[src/rtl/tl_bridge_pkg.sv]
// Shared definitions for the TileLink <-> host-packet bridges: byte-lane
// offsets of the 16-byte host packet, channel IDs and the packing helper.
package tl_bridge_pkg;

    localparam int PKT_W     = 128;

    localparam int CHAN_LSB  = 0;
    localparam int OPC_LSB   = 8;
    localparam int SIZE_LSB  = 16;
    localparam int UNION_LSB = 24;
    localparam int ADDR_LSB  = 32;
    localparam int DATA_LSB  = 64;

    localparam logic [2:0] CH_A = 3'd0;
    localparam logic [2:0] CH_D = 3'd3;

    // Builds one host packet; only union[7:0] and address[31:0] fit the format.
    function automatic logic [PKT_W-1:0] pack_tl_frame(
        input logic [2:0]  chan_id,
        input logic [2:0]  opcode,
        input logic [2:0]  param,
        input logic [7:0]  size,
        input logic [7:0]  union_lo,
        input logic [31:0] address,
        input logic [63:0] data,
        input logic        corrupt
    );
        logic [PKT_W-1:0] pkt;
        pkt                  = '0;
        pkt[CHAN_LSB  +: 8]  = {5'b0, chan_id};
        pkt[OPC_LSB   +: 8]  = {corrupt, param, 1'b0, opcode};
        pkt[SIZE_LSB  +: 8]  = size;
        pkt[UNION_LSB +: 8]  = union_lo;
        pkt[ADDR_LSB  +: 32] = address;
        pkt[DATA_LSB  +: 64] = data;
        return pkt;
    endfunction

endpackage

[src/rtl/tilelink_to_uart_bridge_packet_fifo.sv]
// Synchronous FIFO with asynchronous active-high reset. Pointers and the
// occupancy count carry one extra bit so that DEPTH itself is representable.
// Push is ignored when full and pop is ignored when empty.
module packet_fifo #(
    parameter int WIDTH = 128,
    parameter int DEPTH = 4
) (
    input  logic                     clk,
    input  logic                     rst,
    input  logic                     push,
    input  logic [WIDTH-1:0]         push_data,
    input  logic                     pop,
    output logic                     full,
    output logic                     empty,
    output logic [$clog2(DEPTH):0]   count,
    output logic [WIDTH-1:0]         head_data
);

    localparam int IDX_W = $clog2(DEPTH);
    localparam int PTR_W = IDX_W + 1;

    logic [WIDTH-1:0] mem [DEPTH];
    logic [PTR_W-1:0] wr_ptr;
    logic [PTR_W-1:0] rd_ptr;
    logic             do_push;
    logic             do_pop;

    assign full      = (count == PTR_W'(DEPTH));
    assign empty     = (count == '0);
    assign do_push   = push & ~full;
    assign do_pop    = pop & ~empty;
    assign head_data = mem[rd_ptr[IDX_W-1:0]];

    // Storage, pointers and occupancy; reset clears everything so the head reads 0.
    always_ff @(posedge clk or posedge rst) begin
        if (rst) begin
            for (int i = 0; i < DEPTH; i++) begin
                mem[i] <= '0;
            end
            wr_ptr <= '0;
            rd_ptr <= '0;
            count  <= '0;
        end else begin
            if (do_push) begin
                mem[wr_ptr[IDX_W-1:0]] <= push_data;
                wr_ptr                 <= wr_ptr + PTR_W'(1);
            end
            if (do_pop) begin
                rd_ptr <= rd_ptr + PTR_W'(1);
            end
            case ({do_push, do_pop})
                2'b10:   count <= count + PTR_W'(1);
                2'b01:   count <= count - PTR_W'(1);
                default: count <= count;
            endcase
        end
    end

endmodule

[src/rtl/tilelink_to_uart_bridge.sv]
// Return-path bridge: packs single-beat TileLink frames into 16-byte host
// packets, queues them in a small FIFO and keeps bring-up debug counters.
//
// Handshakes: a transfer happens on a rising tl_clk edge where both valid
// and ready are high. Producers hold valid and data steady until that edge;
// tl_out_ready depends only on FIFO occupancy (no same-cycle pop look-ahead);
// packet_valid stays high and packet_data stays stable until accepted.
module tilelink_to_uart_bridge
    import tl_bridge_pkg::*;
#(
    parameter int DEPTH = 4,
    parameter int CNT_W = 16
) (
    input  logic              tl_clk,
    input  logic              reset,
    input  logic              tl_out_valid,
    output logic              tl_out_ready,
    input  logic [2:0]        tl_out_bits_chanId,
    input  logic [2:0]        tl_out_bits_opcode,
    input  logic [2:0]        tl_out_bits_param,
    input  logic [7:0]        tl_out_bits_size,
    input  logic [7:0]        tl_out_bits_source,
    input  logic [63:0]       tl_out_bits_address,
    input  logic [63:0]       tl_out_bits_data,
    input  logic              tl_out_bits_corrupt,
    input  logic [8:0]        tl_out_bits_union,
    input  logic              tl_out_bits_last,
    output logic              packet_valid,
    input  logic              packet_ready,
    output logic [PKT_W-1:0]  packet_data,
    output logic [CNT_W-1:0]  frame_count,
    output logic [CNT_W-1:0]  error_count,
    output logic              union_trunc
);

    logic                   fifo_full;
    logic                   fifo_empty;
    logic [$clog2(DEPTH):0] fifo_count;
    logic                   accept;
    logic                   is_error;
    logic [PKT_W-1:0]       packed_frame;
    logic                   unused_bits;

    // Fields that the host format has no room for, plus the spare occupancy.
    assign unused_bits = ^{tl_out_bits_source, tl_out_bits_address[63:32],
                           tl_out_bits_last, fifo_count};

    assign tl_out_ready = ~fifo_full;
    assign packet_valid = ~fifo_empty;
    assign accept       = tl_out_valid & ~fifo_full;

    // Denied (union bit 0) or corrupt responses on channel D are errors.
    assign is_error     = (tl_out_bits_chanId == CH_D) &
                          (tl_out_bits_corrupt | tl_out_bits_union[0]);

    assign packed_frame = pack_tl_frame(tl_out_bits_chanId, tl_out_bits_opcode,
                                        tl_out_bits_param, tl_out_bits_size,
                                        tl_out_bits_union[7:0],
                                        tl_out_bits_address[31:0],
                                        tl_out_bits_data, tl_out_bits_corrupt);

    packet_fifo #(
        .WIDTH (PKT_W),
        .DEPTH (DEPTH)
    ) u_fifo (
        .clk       (tl_clk),
        .rst       (reset),
        .push      (accept),
        .push_data (packed_frame),
        .pop       (packet_ready),
        .full      (fifo_full),
        .empty     (fifo_empty),
        .count     (fifo_count),
        .head_data (packet_data)
    );

    // Debug counters: frames wrap, errors saturate, truncation flag is sticky.
    always_ff @(posedge tl_clk or posedge reset) begin
        if (reset) begin
            frame_count <= '0;
            error_count <= '0;
            union_trunc <= 1'b0;
        end else if (accept) begin
            frame_count <= frame_count + CNT_W'(1);
            if (is_error && (error_count != '1)) begin
                error_count <= error_count + CNT_W'(1);
            end
            if (tl_out_bits_union[8]) begin
                union_trunc <= 1'b1;
            end
        end
    end

endmodule

[config.mk]
export PLATFORM = ihp-sg13g2
export DESIGN_NAME = tilelink_to_uart_bridge
export DESIGN_NICKNAME = d
export VERILOG_FILES = /design/src/rtl/tl_bridge_pkg.sv /design/src/rtl/tilelink_to_uart_bridge_packet_fifo.sv /design/src/rtl/tilelink_to_uart_bridge.sv
export SDC_FILE = /design/constraint.sdc
export NUM_CORES = 1
export LEC_CHECK = 0
export BUFFER_PORTS_ARGS = -buffer_cell sg13g2_buf_2
export CORE_ASPECT_RATIO = 1.25
export CORE_MARGIN = 20
export CORE_UTILIZATION = 52
export DETAILED_ROUTE_END_ITERATION = 10
export HOLD_SLACK_MARGIN = 0.05
export PLACE_DENSITY = 0.8
export SETUP_SLACK_MARGIN = 0.02
export SKIP_LAST_GASP = 1
export SLEW_MARGIN = 20
export SYNTH_ARGS = -nofsm -noshare
export SYNTH_HDL_FRONTEND = slang
export SYNTH_HIERARCHICAL = 1
export SYNTH_SLANG_ARGS = --single-unit
[constraint.sdc]
create_clock -name tl_clk -period 11.2 [get_ports tl_clk]
set_input_delay 2.24 -clock tl_clk [delete_from_list [all_inputs] [get_ports tl_clk]]
set_output_delay 2.24 -clock tl_clk [all_outputs]
set_load 0.02 [all_outputs]
==> impl_metrics.xml, run 1 <==
<?xml version="1.0" encoding="UTF-8"?>
<metrics>
  <group name="outcome">
    <metric name="run_status" unit="">complete, but fails checks</metric>
    <metric name="violations" unit="">max-fanout violations</metric>
  </group>
  <group name="setup_path">
    <metric name="crit_arrival" unit="ns">2.65</metric>
    <metric name="r2r.worst_path.cells" unit="">13</metric>
    <metric name="rr_endpoint" unit="">u_fifo/mem[340]</metric>
    <metric name="worstReg2RegStart" unit="">u_fifo/count[1]</metric>
    <metric name="end_kind" unit="">primary output</metric>
    <metric name="critical_path.startpoint_type" unit="">register</metric>
    <metric name="critical_path_class" unit="">reg2out</metric>
    <metric name="cp_data_required_time" unit="ns">8.96</metric>
    <metric name="regToRegSetupSlack" unit="ns">8.09</metric>
    <metric name="crit_path_max_fanout" unit="">8</metric>
  </group>
  <group name="logic_synthesis">
    <metric name="synth-warning-count" unit="">4</metric>
    <metric name="seq_area_frac_synth" unit="">0.593</metric>
    <metric name="multiplexer_area_fraction_after_synthesis" unit="">0.313</metric>
    <metric name="synthesis.instances" unit="">1441</metric>
    <metric name="synth_simple_gate_area_frac" unit="">0.0195</metric>
    <metric name="synth.ff_latch_count" unit="">552</metric>
    <metric name="xor_xnor_cell_area_share_of_the_yosys_netlist" unit="">0.00700</metric>
    <metric name="syn_area" unit="mm^2">0.0456</metric>
    <metric name="syn_avg_cell_area" unit="um^2">31.7</metric>
    <metric name="synth_cell_types" unit="">35</metric>
    <metric name="largest_family_of_logic_cells_by_synthesized_area" unit="">multiplexers</metric>
    <metric name="compound_gate_fraction_of_synth_area" unit="">0.00406</metric>
  </group>
  <group name="floorplan">
    <metric name="std_cell_rows" unit="">86</metric>
    <metric name="core_region_area" unit="mm^2">0.0860</metric>
    <metric name="io_pins" unit="">331</metric>
    <metric name="start_util" unit="">0.531</metric>
    <metric name="n_tap_cell" unit="">0</metric>
    <metric name="die_area" unit="mm^2">0.113</metric>
    <metric name="floorplan.die.height" unit="um">371</metric>
    <metric name="die_width" unit="um">305</metric>
  </group>
  <group name="clock_network">
    <metric name="cts_tree" unit="">built</metric>
    <metric name="post_cts.repair.setup_buffers" unit="">0</metric>
    <metric name="clock_tree.htree_level_count" unit="">4</metric>
    <metric name="numClockSinks" unit="">552</metric>
    <metric name="clkLatencyLatePin" unit="ns">0.33</metric>
    <metric name="clock_tree.buffer_depth" unit="">3</metric>
    <metric name="numCtsBuffers" unit="">86</metric>
    <metric name="path_clk_slew" unit="ns">0.03</metric>
    <metric name="ctsHoldBuffers" unit="">0</metric>
    <metric name="root_buffer" unit="">sg13g2_buf_16</metric>
    <metric name="cts_resized" unit="">0</metric>
  </group>
  <group name="timing">
    <metric name="timing.slew.headroom" unit="">0.821</metric>
    <metric name="final_critical_delay_including_setup_and_external_delays" unit="ns">4.89</metric>
    <metric name="hold_violations" unit="">0</metric>
    <metric name="drv_slew" unit="">0</metric>
    <metric name="worst_pin_slew" unit="ns">0.448</metric>
    <metric name="maximum_achievable_frequency" unit="MHz">205</metric>
    <metric name="fin_crit_sh" unit="">0.436</metric>
    <metric name="max_fanout_violation_count" unit="">1</metric>
    <metric name="finalClockSkew" unit="ns">0.00984</metric>
    <metric name="tns" unit="ns">0</metric>
    <metric name="rsz0062_at_grt" unit="">no</metric>
    <metric name="final-setup-viol-count" unit="">0</metric>
  </group>
  <group name="routing">
    <metric name="post_drt_via_cell_ratio" unit="">6.99</metric>
    <metric name="ant_nets" unit="">0</metric>
    <metric name="metal3_length" unit="um">37400</metric>
    <metric name="drt_iter0_drc" unit="">492</metric>
    <metric name="detailroute.via_count" unit="">13748</metric>
    <metric name="firstDrtPassIters" unit="">6</metric>
    <metric name="number_of_remaining_drc_errors" unit="">0</metric>
    <metric name="wl_metal2" unit="um">40800</metric>
    <metric name="wirelength" unit="um">78800</metric>
    <metric name="detailroute.wirelength.metal4" unit="um">586</metric>
    <metric name="detail_route.wl_per_cell" unit="um">40.1</metric>
  </group>
  <group name="pwr">
    <metric name="power_per_cell_area" unit="mW/mm^2">170</metric>
    <metric name="internal_power" unit="uW">6700</metric>
    <metric name="switchingPower" unit="uW">2050</metric>
    <metric name="power_leakage" unit="uW">2.62</metric>
    <metric name="pwr-share-seq" unit="">0.495</metric>
    <metric name="power_switching_share" unit="">0.234</metric>
    <metric name="share_of_total_power_in_combinational_logic" unit="">0.294</metric>
    <metric name="clockPowerShare" unit="">0.212</metric>
    <metric name="ir_worst_vdd" unit="mV">1.92</metric>
  </group>
  <group name="final_layout">
    <metric name="final_net_count" unit="">2125</metric>
    <metric name="layout-area-overhead-vs-synth" unit="%">13.0</metric>
    <metric name="multi_input_comb_area" unit="mm^2">0.0157</metric>
    <metric name="post-route-util" unit="">0.600</metric>
    <metric name="seq_area" unit="mm^2">0.0270</metric>
    <metric name="drive_above_1_share" unit="">0.201</metric>
    <metric name="insertedDiodeCount" unit="">0</metric>
    <metric name="final.fill_count" unit="">3756</metric>
  </group>
  <group name="global_routing">
    <metric name="global_route_wire_length_before_repair" unit="um">120000</metric>
    <metric name="first_global_vias" unit="">15673</metric>
    <metric name="grt.overflow.total" unit="">0</metric>
    <metric name="track_usage" unit="">0.0893</metric>
    <metric name="grt_start_max_net_pins" unit="">17</metric>
    <metric name="antenna_found_initial" unit="">0</metric>
  </group>
  <group name="min_path">
    <metric name="hold_path_end" unit="">frame_count[15]</metric>
    <metric name="hold_removal_path_class" unit="">reg2reg</metric>
    <metric name="hold-path-cell-count" unit="">1</metric>
    <metric name="hold_path.startpoint" unit="">frame_count[15]</metric>
  </group>
  <group name="flow_run">
    <metric name="drv.max_cap_violation_count" unit="">0</metric>
  </group>
  <group name="place">
    <metric name="port_buffers" unit="">289</metric>
    <metric name="estimated_wirelength_of_the_detail_placed_design" unit="um">58300</metric>
    <metric name="weighted_congestion_reported_at_the_end_of_routability_driven_placement" unit="">0.558</metric>
  </group>
</metrics>
[kinds of logic after synthesis]
kind of cell,after synthesis
AO/OA/AOI/OAI,20
XOR/XNOR,22
other,1
multiplexers,647
AND/OR/NAND/NOR,88
flip-flops,552
buffers and inverters,111
[worst max-delay path by stage]
stage	start	end	cells after the start
floorplan	reset	u_fifo/count[0]	1
global placement	tl_out_valid	u_fifo/mem[288]	11
detailed placement	tl_out_valid	u_fifo/mem[297]	11
CTS	u_fifo/rd_ptr[1]	packet_data[40]	6
global route	u_fifo/rd_ptr[1]	packet_data[40]	6
finish	u_fifo/rd_ptr[1]	packet_data[40]	6
[layout make-up]
class,count,area share
flip-flops and latches,552,0.525
inverters,13,0.00148
repair buffers,503,0.0810
multi-input cells,777,0.304
clock buffers,97,0.0853
tie cells,24,0.00338
[cell usage after synthesis (all sizes together)]
| cell type | count | area [um^2] |
|---|---|---|
| a21o | 1 | 12.7 |
| a21oi | 12 | 109 |
| and2 | 11 | 99.8 |
| and3 | 2 | 25.4 |
| and4 | 6 | 87.1 |
| buf | 98 | 2830 |
| dfrbpq | 552 | 27000 |
| inv | 13 | 76.2 |
| mux2 | 519 | 9420 |
| mux4 | 128 | 4880 |
| nand2 | 17 | 127 |
| nand2b | 8 | 72.6 |
| nand3 | 9 | 81.6 |
| nand3b | 4 | 50.8 |
| nand4 | 13 | 142 |
| nor2 | 5 | 39.9 |
| nor2b | 2 | 21.8 |
| nor3 | 7 | 78.0 |
| nor4 | 3 | 54.4 |
| o21ai | 7 | 63.5 |
| or2 | 1 | 9.07 |
| tielo | 1 | 7.26 |
| xnor2 | 20 | 290 |
| xor2 | 2 | 29.0 |
[registers in the layout (all words and copies together) (netlist names)]
signal	flops
u_fifo/rd_ptr	2
union_trunc	1
u_fifo/wr_ptr	2
u_fifo/count	3
error_count	16
u_fifo/mem	512
frame_count	16
[placed cells by master, fill, tap and decap left out, types with 13 or more instances in the layout]
cell type        Yosys  final
sg13g2_nand4_1      13     13
sg13g2_nand2_1      16     16
sg13g2_mux4_1      128    128
sg13g2_buf_2        24    289
sg13g2_buf_1         3    214
sg13g2_buf_16       46     97
sg13g2_tielo         1     24
sg13g2_xnor2_1      20     20
sg13g2_dfrbpq_1    552    552
sg13g2_mux2_1      519    519
[metrics by stage]
stage          hold slack, ns  setup slack (ns)  cell area [um^2]  power (uW)  std cells
6_report                0.283              6.31             51600        8750       1966
3_3_place_gp            0.271              6.34             47200        6830       1869
5_1_grt                 0.299              6.13             51600        9060       1966
3_5_place_dp            0.283              6.29             47200        6920       1869
4_1_cts                 0.287              6.24             51600        8790       1966
2_1_floorplan           0.280            0.0379             45800        6370       1464
[critical path, stage by stage, from the launching register on]
cell and delay, ns:
sg13g2_dfrbpq_1 0.30, sg13g2_buf_1 0.28, sg13g2_buf_1 0.39, sg13g2_buf_1 0.43, sg13g2_buf_1 0.43, sg13g2_mux4_1 0.37
sg13g2_buf_2 0.12
[per-layer routing]
layer / track usage / share of wire
Metal5: 0 / 0
Metal2: 0.213 / 0.52
Metal3: 0.150 / 0.47
Metal4: 0 / 0.0074
[power by group through the flow]
stage	sequential [uW]	clock, uW	combinational [uW]
finish	4330	1850	2570
global route	4400	1930	2730
CTS	4330	1860	2600
detailed placement	4340	0	2580
global placement	4290	0	2540
floorplan	4320	0	2060
(Power assumes the default switching activity.)
==> run 2, diff against run 1 <==
clock period = 4.4 ns   (was 11.2 ns; I/O delays follow)
==> impl_metrics.xml, run 2 (synthesis gave the netlist of run 1 again) <==
<?xml version="1.0" encoding="UTF-8"?>
<metrics>
  <group name="pwr">
    <metric name="power_leakage" unit="uW">2.62</metric>
    <metric name="finalPower" unit="uW">22300</metric>
    <metric name="ir_worst_vdd" unit="mV">5.93</metric>
    <metric name="switchingPower" unit="uW">5230</metric>
    <metric name="power_per_cell_area" unit="mW/mm^2">431</metric>
    <metric name="power_switching_share" unit="">0.235</metric>
    <metric name="clockPowerShare" unit="">0.211</metric>
    <metric name="pwr-share-seq" unit="">0.495</metric>
    <metric name="internal_power" unit="uW">17100</metric>
    <metric name="share_of_total_power_in_combinational_logic" unit="">0.294</metric>
  </group>
  <group name="flow_run">
    <metric name="drv.max_cap_violation_count" unit="">0</metric>
  </group>
  <group name="floorplan">
    <metric name="die_area" unit="mm^2">0.113</metric>
    <metric name="std_cell_rows" unit="">86</metric>
    <metric name="floorplan.die.height" unit="um">371</metric>
    <metric name="die_width" unit="um">305</metric>
    <metric name="start_util" unit="">0.531</metric>
    <metric name="io_pins" unit="">331</metric>
    <metric name="core_region_area" unit="mm^2">0.0860</metric>
    <metric name="n_tap_cell" unit="">0</metric>
  </group>
  <group name="global_routing">
    <metric name="track_usage" unit="">0.0915</metric>
    <metric name="first_global_vias" unit="">15775</metric>
    <metric name="grt.overflow.total" unit="">0</metric>
    <metric name="grt_start_max_net_pins" unit="">17</metric>
    <metric name="antenna_found_initial" unit="">0</metric>
    <metric name="global_route_wire_length_before_repair" unit="um">122000</metric>
  </group>
  <group name="routing">
    <metric name="wirelength" unit="um">80000</metric>
    <metric name="drt_iter0_drc" unit="">582</metric>
    <metric name="detail_route.wl_per_cell" unit="um">40.4</metric>
    <metric name="ant_nets" unit="">0</metric>
    <metric name="post_drt_via_cell_ratio" unit="">7.00</metric>
    <metric name="detailroute.via_count" unit="">13858</metric>
    <metric name="number_of_remaining_drc_errors" unit="">0</metric>
    <metric name="firstDrtPassIters" unit="">4</metric>
  </group>
  <group name="final_layout">
    <metric name="reg.largest.list" unit="">u_fifo/mem: 512 flops, error_count: 16 flops, frame_count: 16 flops</metric>
    <metric name="drive_above_1_share" unit="">0.206</metric>
    <metric name="registers.top_by_ff_count" unit="">u_fifo/mem</metric>
    <metric name="insertedDiodeCount" unit="">0</metric>
    <metric name="layout-area-overhead-vs-synth" unit="%">13.3</metric>
    <metric name="largest_register_ffs" unit="">512</metric>
    <metric name="layout_commonest_cell" unit="">sg13g2_dfrbpq_1</metric>
    <metric name="final_net_count" unit="">2140</metric>
    <metric name="final_cell_mix" unit="">sg13g2_dfrbpq_1, sg13g2_mux2_1, sg13g2_buf_2, sg13g2_buf_1, sg13g2_mux4_1</metric>
  </group>
  <group name="timing">
    <metric name="worst_pin_slew" unit="ns">0.452</metric>
    <metric name="tns" unit="ns">0</metric>
    <metric name="rsz0062_at_grt" unit="">no</metric>
    <metric name="final-setup-viol-count" unit="">0</metric>
    <metric name="timing.slew.headroom" unit="">0.820</metric>
    <metric name="fin_crit_sh" unit="">0.676</metric>
    <metric name="max_fanout_violation_count" unit="">1</metric>
    <metric name="hold_violations" unit="">0</metric>
    <metric name="drv_slew" unit="">0</metric>
    <metric name="final_critical_delay_including_setup_and_external_delays" unit="ns">2.97</metric>
    <metric name="finalClockSkew" unit="ns">0.0101</metric>
    <metric name="maximum_achievable_frequency" unit="MHz">336</metric>
  </group>
  <group name="clock_network">
    <metric name="cts_resized" unit="">0</metric>
    <metric name="path_clk_slew" unit="ns">0.02</metric>
    <metric name="post_cts.repair.setup_buffers" unit="">0</metric>
    <metric name="numCtsBuffers" unit="">86</metric>
    <metric name="numClockSinks" unit="">552</metric>
    <metric name="cts_tree" unit="">built</metric>
    <metric name="ctsHoldBuffers" unit="">0</metric>
    <metric name="clock_tree.htree_level_count" unit="">4</metric>
    <metric name="root_buffer" unit="">sg13g2_buf_16</metric>
    <metric name="clkLatencyLatePin" unit="ns">0.33</metric>
    <metric name="clock_tree.buffer_depth" unit="">3</metric>
  </group>
  <group name="place">
    <metric name="port_buffers" unit="">289</metric>
    <metric name="weighted_congestion_reported_at_the_end_of_routability_driven_placement" unit="">0.559</metric>
    <metric name="estimated_wirelength_of_the_detail_placed_design" unit="um">59600</metric>
  </group>
  <group name="setup_path">
    <metric name="crit_arrival" unit="ns">2.09</metric>
    <metric name="crit_path_max_fanout" unit="">8</metric>
    <metric name="regToRegSetupSlack" unit="ns">1.68</metric>
    <metric name="critical_path.startpoint_type" unit="">register</metric>
    <metric name="cp_data_required_time" unit="ns">3.52</metric>
    <metric name="critical_path_class" unit="">reg2out</metric>
    <metric name="end_kind" unit="">primary output</metric>
  </group>
  <group name="outcome">
    <metric name="violations" unit="">max-fanout violations</metric>
    <metric name="run_status" unit="">complete, but fails checks</metric>
  </group>
  <group name="min_path">
    <metric name="hold_removal_path_class" unit="">reg2reg</metric>
  </group>
</metrics>
==> run 2: worst max-delay path: stages, from the launching register on <==
cell	delay [ns]
sg13g2_dfrbpq_1	0.37
sg13g2_buf_1	0.28
sg13g2_buf_1	0.31
sg13g2_buf_1	0.37
sg13g2_mux4_1	0.33
sg13g2_buf_2	0.11
==> run 2: layout make-up <==
cell class                 count  area, um^2
fill                        3761       34300
inverter                      13        81.6
multi-input combinational    777       15700
sequential                   552       27000
timing repair buffer         518        4310
tie                           24         174
clock buffer                  97        4400
==> run 2: stage by stage <==
step / worst slack, ns / instance area (um^2) / cells / hold slack [ns] / utilization
2_1_floorplan: 1.09 / 45800 / 1464 / 0.280 / -
3_3_place_gp: 1.18 / 47300 / 1884 / 0.272 / 0.550
3_5_place_dp: 1.09 / 47300 / 1884 / 0.280 / 0.550
4_1_cts: 1.30 / 51700 / 1981 / 0.287 / 0.601
5_1_grt: 1.23 / 51700 / 1981 / 0.292 / 0.601
6_report: 1.43 / 51700 / 1981 / 0.283 / 0.601
==> run 2: path summary, 6_finish.rpt <==
kind | from | end | cells after the start
worst max register to register | u_fifo/count[1] | u_fifo/mem[65] | 12
worst min-delay path | frame_count[15] | frame_count[15] | 1
max in group asynchronous | reset | u_fifo/mem[316] | 8
min in group asynchronous | reset | u_fifo/mem[394] | 2
worst max-delay path | u_fifo/rd_ptr[0] | packet_data[107] | 5
worst min register to register | frame_count[15] | frame_count[15] | 1
==> run 2: metal layers <==
metal	wire, um	track usage	share of wire
Metal4	796	0.000602	0.0099
Metal2	43100	0.227	0.54
Metal5	0	0	0
Metal3	36200	0.146	0.45
==> run 2: power by group through the flow <==
stage / combinational [uW] / clock [uW] / sequential [uW]
floorplan: 5230 / 0 / 10800
global placement: 6500 / 0 / 10900
detailed placement: 6590 / 0 / 11100
CTS: 6660 / 4730 / 11000
global route: 7010 / 4910 / 11200
finish: 6550 / 4710 / 11000
==> run 3, diff against run 2 <==
ABC_AREA = 1   (was unset)
CORE_UTILIZATION = 53   (was 52)
clock period = 2.45 ns   (was 4.4 ns; I/O delays follow)
==> impl_metrics.xml, run 3 <==
<?xml version="1.0" encoding="UTF-8"?>
<metrics>
  <group name="routing">
    <metric name="wl_metal2" unit="um">49700</metric>
    <metric name="drt_iter0_drc" unit="">978</metric>
    <metric name="ant_nets" unit="">0</metric>
    <metric name="detail_route.wl_per_cell" unit="um">28.9</metric>
    <metric name="post_drt_via_cell_ratio" unit="">6.41</metric>
    <metric name="metal3_length" unit="um">44600</metric>
    <metric name="detailroute.wirelength.metal4" unit="um">2820</metric>
    <metric name="detailroute.via_count" unit="">21583</metric>
    <metric name="wirelength" unit="um">97300</metric>
    <metric name="firstDrtPassIters" unit="">5</metric>
    <metric name="number_of_remaining_drc_errors" unit="">0</metric>
  </group>
  <group name="final_layout">
    <metric name="final_cell_mix" unit="">sg13g2_dfrbpq_1, sg13g2_o21ai_1, sg13g2_nand2_1, sg13g2_buf_1, sg13g2_nand2_2</metric>
    <metric name="insertedDiodeCount" unit="">0</metric>
    <metric name="drive_above_1_share" unit="">0.244</metric>
    <metric name="final_net_count" unit="">3527</metric>
    <metric name="layout-area-overhead-vs-synth" unit="%">12.7</metric>
    <metric name="final.fill_count" unit="">4469</metric>
    <metric name="post_layout_nonfiller_instances" unit="">3368</metric>
    <metric name="largest_register_ffs" unit="">512</metric>
    <metric name="reg.largest.list" unit="">u_fifo/mem: 512 flops, error_count: 16 flops, frame_count: 16 flops</metric>
    <metric name="registers.top_by_ff_count" unit="">u_fifo/mem</metric>
    <metric name="layout.cell_area.non_filler" unit="mm^2">0.0552</metric>
    <metric name="layout_commonest_cell" unit="">sg13g2_dfrbpq_1</metric>
  </group>
  <group name="logic_synthesis">
    <metric name="yosysMostFrequentCell" unit="">sg13g2_dfrbpq_1</metric>
    <metric name="syn_area" unit="mm^2">0.0490</metric>
    <metric name="multiplexer_area_fraction_after_synthesis" unit="">0.000370</metric>
    <metric name="xor_xnor_cell_area_share_of_the_yosys_netlist" unit="">0.00592</metric>
    <metric name="synth-warning-count" unit="">4</metric>
    <metric name="seq_area_frac_synth" unit="">0.552</metric>
    <metric name="synth_cell_types" unit="">31</metric>
    <metric name="synth_area_leader_cell" unit="">sg13g2_dfrbpq_1</metric>
    <metric name="synth_simple_gate_area_frac" unit="">0.161</metric>
    <metric name="synth.cells.most_frequent" unit="">sg13g2_dfrbpq_1, sg13g2_o21ai_1, sg13g2_nand2_1</metric>
    <metric name="area_share_of_the_largest_cell_type_after_synthesis" unit="">0.552</metric>
    <metric name="synth.ff_latch_count" unit="">552</metric>
    <metric name="largest_family_of_logic_cells_by_synthesized_area" unit="">compound AO/OA/AOI/OAI gates</metric>
    <metric name="yosys_most_used_dff" unit="">sg13g2_dfrbpq_1</metric>
    <metric name="synthesis.instances" unit="">2736</metric>
    <metric name="post_synth_main_area_contributors" unit="">sg13g2_dfrbpq_1, sg13g2_o21ai_1, sg13g2_nand2_2</metric>
    <metric name="syn_avg_cell_area" unit="um^2">17.9</metric>
    <metric name="compound_gate_fraction_of_synth_area" unit="">0.173</metric>
  </group>
  <group name="setup_path">
    <metric name="end_kind" unit="">primary output</metric>
    <metric name="critical_path.max_stage_delay" unit="ns">0.27</metric>
    <metric name="critical_path.startpoint_type" unit="">register</metric>
    <metric name="crit_arrival" unit="ns">1.75</metric>
    <metric name="worstReg2RegStart" unit="">u_fifo/count[0]</metric>
    <metric name="critical-path-slowest-cell" unit="">sg13g2_dfrbpq_2</metric>
    <metric name="crit_buf_inv" unit="">5</metric>
    <metric name="critical_path_class" unit="">reg2out</metric>
    <metric name="crit_path_max_fanout" unit="">8</metric>
    <metric name="rr_endpoint" unit="">u_fifo/mem[293]</metric>
    <metric name="cp_data_required_time" unit="ns">1.96</metric>
    <metric name="crit_path_cell_trace" unit="">buf_2, buf_1, buf_1, buf_1, a21oi_1, a22oi_1, buf_2</metric>
    <metric name="regToRegSetupSlack" unit="ns">0.33</metric>
    <metric name="worst_path_dominant_cell_family" unit="">buffers and inverters</metric>
    <metric name="most_frequent_cell_on_the_critical_path" unit="">sg13g2_buf_1</metric>
    <metric name="r2r.worst_path.cells" unit="">13</metric>
  </group>
  <group name="outcome">
    <metric name="run_status" unit="">complete, but fails checks</metric>
    <metric name="violations" unit="">max-fanout violations</metric>
  </group>
  <group name="timing">
    <metric name="tns" unit="ns">0</metric>
    <metric name="finalClockSkew" unit="ns">0.00816</metric>
    <metric name="final_critical_delay_including_setup_and_external_delays" unit="ns">2.24</metric>
    <metric name="timing.slew.headroom" unit="">0.840</metric>
    <metric name="final-setup-viol-count" unit="">0</metric>
    <metric name="fin_crit_sh" unit="">0.913</metric>
    <metric name="max_fanout_violation_count" unit="">1</metric>
    <metric name="drv_slew" unit="">0</metric>
    <metric name="rsz0062_at_grt" unit="">no</metric>
    <metric name="setup_slack" unit="ns">0.212</metric>
    <metric name="worst_pin_slew" unit="ns">0.401</metric>
    <metric name="maximum_achievable_frequency" unit="MHz">447</metric>
    <metric name="hold_violations" unit="">0</metric>
  </group>
  <group name="floorplan">
    <metric name="io_pins" unit="">331</metric>
    <metric name="die_area" unit="mm^2">0.119</metric>
    <metric name="floorplan.die.height" unit="um">380</metric>
    <metric name="std_cell_rows" unit="">89</metric>
    <metric name="n_tap_cell" unit="">0</metric>
    <metric name="start_util" unit="">0.536</metric>
    <metric name="die_width" unit="um">312</metric>
    <metric name="core_region_area" unit="mm^2">0.0914</metric>
  </group>
  <group name="global_routing">
    <metric name="first_global_vias" unit="">21986</metric>
    <metric name="antenna_found_initial" unit="">0</metric>
    <metric name="track_usage" unit="">0.105</metric>
    <metric name="global_route_wire_length_before_repair" unit="um">151000</metric>
    <metric name="grt.overflow.total" unit="">0</metric>
    <metric name="grt_start_max_net_pins" unit="">17</metric>
  </group>
  <group name="clock_network">
    <metric name="ctsHoldBuffers" unit="">0</metric>
    <metric name="root_buffer" unit="">sg13g2_buf_16</metric>
    <metric name="numClockSinks" unit="">552</metric>
    <metric name="clock_tree.htree_level_count" unit="">4</metric>
    <metric name="post_cts.repair.setup_buffers" unit="">0</metric>
    <metric name="clkLatencyLatePin" unit="ns">0.33</metric>
    <metric name="cts_tree" unit="">built</metric>
    <metric name="path_clk_slew" unit="ns">0.02</metric>
    <metric name="clock_tree.buffer_depth" unit="">3</metric>
    <metric name="numCtsBuffers" unit="">86</metric>
  </group>
  <group name="place">
    <metric name="port_buffers" unit="">289</metric>
    <metric name="estimated_wirelength_of_the_detail_placed_design" unit="um">73100</metric>
    <metric name="weighted_congestion_reported_at_the_end_of_routability_driven_placement" unit="">0.567</metric>
    <metric name="dpl.cell_count" unit="">3271</metric>
    <metric name="placed_area" unit="mm^2">0.0508</metric>
    <metric name="detailedPlace.worstSlack" unit="ns">0.229</metric>
  </group>
  <group name="pwr">
    <metric name="power_per_cell_area" unit="mW/mm^2">705</metric>
    <metric name="finalPower" unit="uW">38900</metric>
    <metric name="ir_worst_vdd" unit="mV">13.0</metric>
    <metric name="power_leakage" unit="uW">2.69</metric>
  </group>
  <group name="min_path">
    <metric name="hold-path-cell-count" unit="">1</metric>
    <metric name="hold_path_end" unit="">union_trunc</metric>
    <metric name="hold_removal_path_class" unit="">reg2reg</metric>
    <metric name="hold_path.startpoint" unit="">union_trunc</metric>
  </group>
  <group name="flow_run">
    <metric name="drv.max_cap_violation_count" unit="">0</metric>
  </group>
</metrics>
-- run 3: changes by cell type in the layout (fill, tap and decap cells not counted), sizes merged, moves of 14 or more --
| cell | delta |
|---|---|
| buf | +219 |
| nand3 | +14 |
| nand2 | +806 |
| a22oi | +128 |
| inv | +150 |
| mux4 | -128 |
| a21oi | +252 |
| o21ai | +509 |
| tielo | -18 |
| mux2 | -518 |
-- run 3: metrics by stage --
step / util / hold WS, ns
2_1_floorplan: - / 0.267
3_3_place_gp: 0.556 / 0.274
3_5_place_dp: 0.556 / 0.279
4_1_cts: 0.604 / 0.286
5_1_grt: 0.604 / 0.295
6_report: 0.604 / 0.282
-- run 3: how the worst max path moves through the flow --
stage                                 from               to  slack, ns  cells after the start
after floorplan                      reset  u_fifo/count[0]       0.61                      1
after global placement        tl_out_valid  error_count[11]       0.27                     11
after detailed placement      tl_out_valid  error_count[11]       0.23                     11
after CTS                 u_fifo/rd_ptr[1]  packet_data[14]       0.05                      7
after global routing      u_fifo/rd_ptr[0]  packet_data[10]       0.03                      7
final                     u_fifo/rd_ptr[0]  packet_data[10]       0.21                      7
-- run 3: per-layer routing --
| metal | up-vias | share of wire | GRT usage |
|---|---|---|---|
| Metal5 | - | 0.00093 | 0 |
| Metal4 | 9 | 0.029 | 0.000504 |
| Metal3 | 505 | 0.46 | 0.172 |
| Metal2 | 10244 | 0.51 | 0.256 |
| Metal1 | 10825 | - | - |
-- run 3: timing repair --
action | CTS | global route
hold endpoints to repair | 0 | 0
endpoints found under the setup margin | 43 | 20
gates resized for setup | 2 | 4
-- run 3: power by group --
| group | internal, uW | switching, uW | total [uW] |
|---|---|---|---|
| Sequential | 17600 | 1630 | 19200 |
| Clock | 5740 | 2740 | 8480 |
| Combinational | 4100 | 7110 | 11200 |
| Total | 27500 | 11500 | 38900 |
-- run 3: worst register-to-register path, stage by stage (launching register included) --
cell             delay, ns
sg13g2_dfrbpq_1       0.23
sg13g2_nor2_2         0.09
sg13g2_nand2_1        0.06
sg13g2_inv_1          0.06
sg13g2_inv_1          0.06
sg13g2_nand2_1        0.13
sg13g2_inv_1          0.18
sg13g2_inv_1          0.07
sg13g2_a21oi_2        0.11
sg13g2_nand3_1        0.37
sg13g2_buf_16         0.18
sg13g2_buf_4          0.11
sg13g2_buf_1          0.19
sg13g2_o21ai_1        0.14
-- run 3: layout make-up --
cell class                 instances  area (um^2)  area share
multi-input combinational       1813        16700       0.302
clock buffer                      97         4400      0.0797
tie                                6         43.5    0.000788
inverter                         163          905      0.0164
sequential                       552        27000       0.490
timing repair buffer             737         6160       0.112
-- run 3: cells by family (layout without fill, tap and decap cells) --
family / count (synthesis) / count (layout)
compound gates: 909 / 909
simple gates: 883 / 883
flops: 552 / 552
buf+inv: 370 / 997
xor+xnor: 20 / 20
other cells: 1 / 6
mux: 1 / 1
